===== config.mk =====
export PLATFORM = ihp-sg13g2
export DESIGN_NAME = decoder_xx6812_flat
export DESIGN_NICKNAME = d
export VERILOG_FILES = /design/src/rtl/decoder_xx6812_if.sv /design/src/rtl/decoder_xx6812.sv /design/src/flat_wrapper.sv
export SDC_FILE = /design/constraint.sdc
export NUM_CORES = 1
export LEC_CHECK = 0
export BUFFER_PORTS_ARGS = -buffer_cell sg13g2_buf_2
export CAP_MARGIN = 40
export CORE_UTILIZATION = 41
export DETAILED_ROUTE_END_ITERATION = 6
export SYNTH_ARGS = -nofsm -noshare
export SYNTH_HDL_FRONTEND = slang
export SYNTH_SLANG_ARGS = --single-unit

===== constraint.sdc =====
create_clock -name clock_12mhz -period 1.39 [get_ports clock_12mhz]
set_clock_uncertainty 0.05 [all_clocks]
set_input_delay 0.278 -clock clock_12mhz [delete_from_list [all_inputs] [get_ports clock_12mhz]]
set_output_delay 0.278 -clock clock_12mhz [all_outputs]
set_load 0.03 [all_outputs]

===== src/rtl/decoder_xx6812_if.sv =====
// Bus bundle between an xx6812 line source and the decoder_xx6812 receiver.
interface decoder_xx6812_if;
  logic        serial_data_in;
  logic [23:0] parallel_data_out;
  logic        data_ready;
  logic [7:0]  led_counter;
  logic        frame_done;
  logic        error;
  logic [7:0]  error_count;

  modport master (
    output serial_data_in,
    input  parallel_data_out, data_ready, led_counter, frame_done, error, error_count
  );

  modport slave (
    input  serial_data_in,
    output parallel_data_out, data_ready, led_counter, frame_done, error, error_count
  );
endinterface


===== src/rtl/decoder_xx6812.sv =====
// Decodes an xx6812 single-wire stream into 24-bit LED words and detects latch gaps.
// Protocol-error detection is built only when XX6812_DECODER_ERROR_EN is defined.
module decoder_xx6812 #(
  parameter int unsigned BIT_THRESHOLD = 7,
  parameter int unsigned MIN_HIGH      = 2,
  parameter int unsigned MAX_HIGH      = 14,
  parameter int unsigned LATCH_CYCLES  = 600
) (
  input  logic            clock_12mhz,
  input  logic            reset,
  decoder_xx6812_if.slave bus
);
  localparam int unsigned WORD_W   = 24;
  localparam int unsigned BCW      = 5;
  localparam int unsigned IDX_W    = 8;
  localparam int unsigned ECW      = 8;
  localparam int unsigned HIGH_SAT = MAX_HIGH + 1;
  localparam int unsigned HCW      = $clog2(HIGH_SAT + 1);
  localparam int unsigned LCW      = $clog2(LATCH_CYCLES + 1);

`ifdef XX6812_DECODER_ERROR_EN
  localparam bit ERR_EN = 1'b1;
`else
  localparam bit ERR_EN = 1'b0;
`endif

  typedef enum logic [1:0] {ST_SYNC, ST_IDLE, ST_HIGH, ST_LOW} state_t;

  logic [1:0]        sync_q;
  logic              s;
  logic              s_d;
  logic              rise_c;

  state_t            state, state_n;
  logic [HCW-1:0]    high_cnt, high_cnt_n;
  logic [LCW-1:0]    low_cnt, low_cnt_n;
  logic [WORD_W-1:0] shreg, shreg_n;
  logic [BCW-1:0]    bit_cnt, bit_cnt_n;
  logic [IDX_W-1:0]  word_idx, word_idx_n;
  logic [WORD_W-1:0] pdo_q, pdo_n;
  logic [IDX_W-1:0]  led_q, led_n;
  logic              dr_q, dr_n;
  logic              fd_q, fd_n;
  logic              err_q, err_n;
  logic [ECW-1:0]    err_cnt_q, err_cnt_n;
  logic              err_hit;

  logic              bit_val_c;
  logic [WORD_W-1:0] new_word_c;
  logic              bad_len_c;
  logic              partial_err_c;
  logic              latch_c;

  // Two-flop synchronizer plus one delay stage for edge detection
  always_ff @(posedge clock_12mhz or negedge reset) begin
    if (!reset) begin
      sync_q <= '0;
      s_d    <= 1'b0;
    end else begin
      sync_q <= {sync_q[0], bus.serial_data_in};
      s_d    <= s;
    end
  end

  assign s      = sync_q[1];
  assign rise_c = s & ~s_d;

  assign bit_val_c     = (high_cnt >= HCW'(BIT_THRESHOLD));
  assign new_word_c    = {shreg[WORD_W-2:0], bit_val_c};
  assign bad_len_c     = ERR_EN && ((high_cnt < HCW'(MIN_HIGH)) || (high_cnt > HCW'(MAX_HIGH)));
  assign partial_err_c = ERR_EN && (bit_cnt != '0);
  assign latch_c       = (low_cnt == LCW'(LATCH_CYCLES));

  // Next-state and datapath update
  always_comb begin
    state_n    = state;
    high_cnt_n = high_cnt;
    low_cnt_n  = low_cnt;
    shreg_n    = shreg;
    bit_cnt_n  = bit_cnt;
    word_idx_n = word_idx;
    pdo_n      = pdo_q;
    led_n      = led_q;
    dr_n       = 1'b0;
    fd_n       = 1'b0;
    err_hit    = 1'b0;

    case (state)
      // Hold off until a full latch gap so decoding starts frame-aligned
      ST_SYNC: begin
        if (latch_c) begin
          low_cnt_n = '0;
          if (rise_c) begin
            state_n    = ST_HIGH;
            high_cnt_n = HCW'(1);
          end else begin
            state_n = ST_IDLE;
          end
        end else if (s) begin
          low_cnt_n = '0;
        end else begin
          low_cnt_n = low_cnt + LCW'(1);
        end
      end

      ST_IDLE: begin
        if (rise_c) begin
          state_n    = ST_HIGH;
          high_cnt_n = HCW'(1);
        end
      end

      ST_HIGH: begin
        if (s) begin
          if (high_cnt != HCW'(HIGH_SAT)) high_cnt_n = high_cnt + HCW'(1);
        end else begin
          low_cnt_n = LCW'(1);
          if (bad_len_c) begin
            err_hit    = 1'b1;
            state_n    = ST_SYNC;
            bit_cnt_n  = '0;
            word_idx_n = '0;
          end else begin
            state_n = ST_LOW;
            shreg_n = new_word_c;
            if (bit_cnt == BCW'(WORD_W - 1)) begin
              pdo_n      = new_word_c;
              led_n      = word_idx;
              dr_n       = 1'b1;
              bit_cnt_n  = '0;
              word_idx_n = word_idx + IDX_W'(1);
            end else begin
              bit_cnt_n = bit_cnt + BCW'(1);
            end
          end
        end
      end

      // A latch takes priority over a simultaneous rising edge
      ST_LOW: begin
        if (latch_c) begin
          fd_n       = 1'b1;
          bit_cnt_n  = '0;
          word_idx_n = '0;
          low_cnt_n  = '0;
          if (partial_err_c) begin
            err_hit   = 1'b1;
            state_n   = ST_SYNC;
            low_cnt_n = s ? LCW'(0) : LCW'(1);
          end else if (rise_c) begin
            state_n    = ST_HIGH;
            high_cnt_n = HCW'(1);
          end else begin
            state_n = ST_IDLE;
          end
        end else if (rise_c) begin
          state_n    = ST_HIGH;
          high_cnt_n = HCW'(1);
        end else begin
          low_cnt_n = low_cnt + LCW'(1);
        end
      end

      default: state_n = ST_SYNC;
    endcase

    err_n     = err_q | err_hit;
    err_cnt_n = (err_hit && (err_cnt_q != {ECW{1'b1}})) ? err_cnt_q + ECW'(1) : err_cnt_q;
  end

  always_ff @(posedge clock_12mhz or negedge reset) begin
    if (!reset) begin
      state     <= ST_SYNC;
      high_cnt  <= '0;
      low_cnt   <= '0;
      shreg     <= '0;
      bit_cnt   <= '0;
      word_idx  <= '0;
      pdo_q     <= '0;
      led_q     <= '0;
      dr_q      <= 1'b0;
      fd_q      <= 1'b0;
      err_q     <= 1'b0;
      err_cnt_q <= '0;
    end else begin
      state     <= state_n;
      high_cnt  <= high_cnt_n;
      low_cnt   <= low_cnt_n;
      shreg     <= shreg_n;
      bit_cnt   <= bit_cnt_n;
      word_idx  <= word_idx_n;
      pdo_q     <= pdo_n;
      led_q     <= led_n;
      dr_q      <= dr_n;
      fd_q      <= fd_n;
      err_q     <= err_n;
      err_cnt_q <= err_cnt_n;
    end
  end

  assign bus.parallel_data_out = pdo_q;
  assign bus.data_ready        = dr_q;
  assign bus.led_counter       = led_q;
  assign bus.frame_done        = fd_q;
  assign bus.error             = err_q;
  assign bus.error_count       = err_cnt_q;
endmodule


===== src/flat_wrapper.sv =====
// flat-port wrapper written by rule: the top's interface ports become plain ports
module decoder_xx6812_flat 
#(
  parameter int unsigned BIT_THRESHOLD = 7,
  parameter int unsigned MIN_HIGH      = 2,
  parameter int unsigned MAX_HIGH      = 14,
  parameter int unsigned LATCH_CYCLES  = 600
)
  (clock_12mhz, reset, bus_serial_data_in, bus_parallel_data_out, bus_data_ready, bus_led_counter, bus_frame_done, bus_error, bus_error_count);
  decoder_xx6812_if bus_i ();
  input  logic clock_12mhz;
  input  logic reset;
  input wire logic [$bits(bus_i.serial_data_in)-1:0] bus_serial_data_in;
  output wire logic [$bits(bus_i.parallel_data_out)-1:0] bus_parallel_data_out;
  output wire logic [$bits(bus_i.data_ready)-1:0] bus_data_ready;
  output wire logic [$bits(bus_i.led_counter)-1:0] bus_led_counter;
  output wire logic [$bits(bus_i.frame_done)-1:0] bus_frame_done;
  output wire logic [$bits(bus_i.error)-1:0] bus_error;
  output wire logic [$bits(bus_i.error_count)-1:0] bus_error_count;
  assign bus_i.serial_data_in = bus_serial_data_in;
  assign bus_parallel_data_out = bus_i.parallel_data_out;
  assign bus_data_ready = bus_i.data_ready;
  assign bus_led_counter = bus_i.led_counter;
  assign bus_frame_done = bus_i.frame_done;
  assign bus_error = bus_i.error;
  assign bus_error_count = bus_i.error_count;
  decoder_xx6812 #(.BIT_THRESHOLD(BIT_THRESHOLD), .MIN_HIGH(MIN_HIGH), .MAX_HIGH(MAX_HIGH), .LATCH_CYCLES(LATCH_CYCLES)) u_core (.clock_12mhz(clock_12mhz), .reset(reset), .bus(bus_i));
endmodule

# Word level (Yosys, flattened, before mapping)
# Index checks and enable logic that the tools add are counted.
dict set report totals {
  reg_bits 89
  inputBits 3
  output_inout_bits 43
}
dict set report classes {
  add_sub_neg 4
  magnitude_cmp 1
  eq_ne 13
  muxes 30
  bitwise_logic 3
  reduce_logical 11
}
# operator count
set op_table {}
lappend op_table {{2-to-1 mux 10 bit} 5}
lappend op_table {{case mux 10 bit (3 select lines)} 1}
lappend op_table {{2-to-1 mux 8 bit} 3}
lappend op_table {{2-to-1 mux 4 bit} 4}
lappend op_table {{case mux 8 bit (2 select lines)} 1}
lappend op_table {{2-to-1 mux 5 bit} 3}
lappend op_table {{case mux 4 bit (3 select lines)} 1}
lappend op_table {{AND reduction 3 bit} 4}
lappend op_table {{adder 10 x 1 -> 10 bit, second input constant} 1}
lappend op_table {{equality test 10 bit, second input constant} 1}
lappend op_table {{2-to-1 mux 2 bit} 5}
lappend op_table {{!= test 2 x 1 -> 1 bit, second input constant} 5}
lappend op_table {{case mux 5 bit (2 select lines)} 1}
lappend op_table {{adder 8 x 1 -> 8 bit, second input constant} 1}
lappend op_table {{case mux 2 bit (4 select lines)} 1}
lappend op_table {{adder 5 x 1 -> 5 bit, second input constant} 1}
lappend op_table {{equality test 5 bit, second input constant} 1}
lappend op_table {{2-to-1 mux 1 bit} 5}
lappend op_table {{adder 4 x 1 -> 4 bit, second input constant} 1}
lappend op_table {{equality test 2 bit, second input constant} 2}
lappend op_table {{>= comparator 4 x 3 -> 1 bit, second input constant} 1}
lappend op_table {{!= test 4 bit, second input constant} 1}
lappend op_table {{AND reduction 2 bit} 2}
lappend op_table {{AND reduction 4 bit} 1}
lappend op_table {{other kinds (9)} 10}

# Depth between registers and ports, before layout
dict set report logic_depth {
  word_depth 5
  depth_mapped 6
}

# Worst setup path before layout
# OpenSTA, ideal clock, no wires.
dict set report synth_path {
  kind {register to register}
  start {register u_core.state[0]}
  end {register u_core.led_q[6] (netlist: u_core.bus.led_counter[6])}
  setup_time_ns 0.122
  arrival_ns 1.038
  t_required_ns 1.218
  slack_ns 0.180
  path_stages_with_launch 6
  n_path_buf 2
  path_cell_list {dfrbpq_1 > nand2b_2 > nor4_2 > buf_8 > buf_16 > mux2_1}
}
dict set report synth_via {
  elab_chain_cells 2
}
# element line
set synth_lines {}
lappend synth_lines {{from (decl)} decoder_xx6812.sv:34} ;# state_t state, state_n;
lappend synth_lines {{from (signal assigned)} decoder_xx6812.sv:186} ;# state <= state_n;
lappend synth_lines {{equality test 2 bit} decoder_xx6812.sv:88} ;# case (state)
lappend synth_lines {{AND reduction 3 bit (no line)} --}
lappend synth_lines {{to (signal assigned)} decoder_xx6812.sv:193} ;# led_q <= led_n;
lappend synth_lines {{to (decl)} decoder_xx6812.sv:41} ;# logic [IDX_W-1:0] led_q, led_n;
# Every way passes these cells.
# A chain may end at the register's enable or synchronous reset.

# Final worst setup path
dict set report layout_path {
  start {register u_core.bit_cnt[0]}
  end {register u_core.pdo_q[21] (netlist: u_core.bus.parallel_data_out[21])}
}
dict set report layout_via {
  elab_chain_cells 2
}
# element line
set layout_lines {}
lappend layout_lines {{from (decl)} decoder_xx6812.sv:38} ;# logic [BCW-1:0] bit_cnt, bit_cnt_n;
lappend layout_lines {{from (signal assigned)} decoder_xx6812.sv:190} ;# bit_cnt <= bit_cnt_n;
lappend layout_lines {{equality test 5 bit} decoder_xx6812.sv:126} ;# if (bit_cnt == BCW'(WORD_W - 1)) begin
lappend layout_lines {{AND reduction 3 bit (no line)} --}
lappend layout_lines {{to (signal assigned)} decoder_xx6812.sv:192} ;# pdo_q <= pdo_n;
lappend layout_lines {{to (decl)} decoder_xx6812.sv:40} ;# logic [WORD_W-1:0] pdo_q, pdo_n;
# Every way passes these cells.

==> results.py <==
metrics = {
    "detailed_routing": {
        "drt_pass1_iterations": 4,
        "finalWirelength_um": 10700,
        "drt_iter0_drc": 114,
        "wl_per_cell_um": 25.4,
        "wl_metal4_um": 200,
        "ant_nets": 0,
        "vias": 2674,
        "vias_per_cell": 6.34,
        "wl_metal2_um": 5700,
        "drc": 0,
        "dr_wl_metal3_um": 4800,
    },
    "global_routing": {
        "grt_first_pass_wirelength_um": 17500,
        "overflow": 0,
        "antenna_found_initial": 0,
        "grt_usage": 0.0537,
        "grt_pass1_vias": 2829,
        "grt_max_degree": 17,
    },
    "synth": {
        "ys.warnings.count": 1,
        "ys_seq_elements": 89,
        "synthFlopType": "dfrbpq_1",
        "yosys.area_share.simple": 0.133,
        "yosysMostFrequentCell": "dfrbpq_1",
        "synthXorXnorAreaFrac": 0.0198,
        "synth.largest_area_cell": "dfrbpq_1",
        "yosysTopAreaCellShare": 0.596,
        "synthTopCellsByArea": "dfrbpq_1, mux2_1, o21ai_1",
        "synth.distinct_cells": 37,
        "synth_compound_area_frac": 0.0600,
        "syn_area_um2": 7320,
        "syn_avg_cell_area_um2": 21.8,
        "ys_top_cells_by_count": "dfrbpq_1, mux2_1, nor2_1",
        "syn_inst": 335,
        "synth_comb_area_leader": "multiplexers",
        "synthMuxAreaShare": 0.139,
        "seq_area_frac_synth": 0.596,
    },
    "cts": {
        "cts_setup_buffers": 0,
        "cts_max_path_buffers": 2,
        "htree_levels": 4,
        "cts_buffers": 17,
        "cts_sinks": 89,
        "clock_latency_ns": 0.33,
        "cts_root_buffer": "buf_4",
        "cts_tree": "built",
        "clkTransAtPathRegs_ns": 0.04,
    },
    "outcome": {
        "status": "finished, violations left",
        "violations": "max-fanout violations",
    },
    "final_layout": {
        "nNetsFinal": 420,
        "final_util": 0.481,
        "drive_gt1_frac": 0.178,
        "syn_to_final_growth_pct": 12.4,
        "fin_cells": 422,
        "multi_input_area_um2": 2570,
        "insertedDiodeCount": 0,
        "register_area_um2": 4360,
        "fillers": 936,
    },
    "worst_setup_path": {
        "setup.worst_path.start_class": "flop",
        "worstPathMaxFanout": 8,
        "timing.rr.start": "u_core.bit_cnt[0]",
        "worstPathArrival_ns": 1.41,
        "reg2reg_slack_ns": 0.14,
        "required_ns": 1.55,
        "worstSetupEndpointType": "flop",
        "worstSetupPathType": "flop to flop",
        "reg2regPathDepth": 5,
        "timing.rr.end": "u_core.bus.parallel_data_out[21]",
    },
    "pwr": {
        "p_sw_mw": 0.723,
        "peakVddDrop_mv": 5.40,
        "switching_share": 0.142,
        "leakage_nw": 607,
        "p_seq_frac": 0.682,
        "power_frac_comb": 0.019,
        "power_density_nw_per_um2": 620,
        "intPower_mw": 4.38,
        "power.share.clock": 0.299,
    },
    "timing": {
        "setup_violations": 0,
        "period_share": 0.898,
        "period_needed_ns": 1.25,
        "drv_slew": 0,
        "fanout_violations": 1,
        "rsz0062_at_grt": "false",
        "tns_ns": 0,
        "slew_headroom": 0.845,
        "worst_slack_ns": 0.142,
        "finalHoldViolCount": 0,
        "worstMarginPinSlew_ns": 0.390,
        "timing.fmax_mhz": 801,
    },
    "floorplanning": {
        "tap_cells": 0,
        "dieArea_um2": 28400,
        "coreArea_um2": 17100,
        "rows": 34,
        "initial_core_util": 0.428,
        "dieHeight_um": 169,
        "io_pins": 46,
        "die_w_um": 169,
    },
    "place": {
        "place_ws_ns": 0.0878,
        "place_inst": 397,
        "dp_hpwl_um": 7940,
        "numPortBuffers": 36,
        "gp_congestion": 0.453,
    },
    "worst_hold_path": {
        "holdCritPathClass": "input port to asynchronous set/reset pin",
    },
    "flow_run": {
        "drv_cap": 0,
    },
}
[placed cells by master (no fill, tap or decap), drive strengths merged, types with 3 or more instances in the layout]
cell    netlist  final
inv          12     19
a22oi         4      4
nor2b         6      6
nand2        16     16
nor2         21     21
buf          22     93
nor4          6      6
nand3b        3      3
nand4         8      8
and3          5      5
nand3         9      9
and2          5      5
a21oi        16     16
mux2         56     56
dfrbpq       89     89
xor2          9      9
a221oi        3      3
tielo         1      9
a21o          3      3
o21ai        18     18
nand2b        7      7
nor3          8      8
[state kept, by name (all words and copies together), names as in the netlist]
name	count
u_core.bit_cnt	5
u_core.bus.data_ready	1
u_core.bus.parallel_data_out	24
u_core.s_d	1
u_core.shreg	23
u_core.high_cnt	4
u_core.sync_q	2
u_core.bus.frame_done	1
u_core.bus.led_counter	8
u_core.low_cnt	10
u_core.word_idx	8
u_core.state	2
[through the flow]
stage / hold slack (ns) / power, mW / area (um^2)
after floorplan: 0.134 / 3.56 / 7380
after global placement: 0.135 / 3.61 / 7770
after detailed placement: 0.134 / 3.61 / 7770
after CTS: 0.141 / 5.14 / 8220
after global routing: 0.131 / 5.25 / 8230
final: 0.143 / 5.10 / 8230
[worst max-delay path: stages, from the launching register on]
cell and delay, ns:
dfrbpq_1 0.22, nand3_1 0.15, nor4_2 0.20, buf_8 0.14, buf_1 0.17, mux2_1 0.20
[metal layers]
metal,global-route usage,share of wire,vias up
Metal5,0,0,-
Metal4,0.000800,0.019,0
Metal3,0.0838,0.45,49
Metal2,0.136,0.53,1217
Metal1,-,-,1408
[power by group through the flow]
stage,combinational [mW],clock (mW),sequential [mW]
CTS,0.0972,1.56,3.48
finish,0.0970,1.52,3.48
floorplan,0.0476,0,3.52
detailed placement,0.0942,0,3.52
global route,0.108,1.66,3.48
global placement,0.0929,0,3.52
[repair_timing]
action                     in CTS  in global routing
hold endpoints to repair        1                  0
resized for setup               0                  3
hold buffers                    1                  0
setup endpoints to repair       0                 13
[how the worst max path moves through the flow]
stage / from / to / slack, ns
global route: u_core.state[0] / u_core.low_cnt[9] / 0.03
floorplan: u_core.state[0] / u_core.bus.led_counter[6] / 0.18
global placement: u_core.low_cnt[4] / u_core.word_idx[1] / 0.14
finish: u_core.bit_cnt[0] / u_core.bus.parallel_data_out[21] / 0.14
detailed placement: u_core.bit_cnt[0] / u_core.bus.parallel_data_out[15] / 0.09
CTS: u_core.bit_cnt[0] / u_core.bus.parallel_data_out[14] / 0.08
[kinds of logic (layout without fill, tap and decap cells)]
family                 Yosys count  after routing
buffers and inverters           34            113
XOR/XNOR                        10             10
AND/OR/NAND/NOR                101            101
flip-flops                      89             89
multiplexers                    56             56
other                            1              9
AO/OA/AOI/OAI                   44             44
[final cells by class]
class,instances,share of cell area
Clock buffer,17,0.0476
Clock inverter,7,0.00463
Inverter,12,0.00794
Multi-Input combinational cell,211,0.313
Sequential cell,89,0.530
Tie cell,9,0.00794
Timing Repair Buffer,77,0.0889
Note: power is estimated with default switching activity, not from simulation.
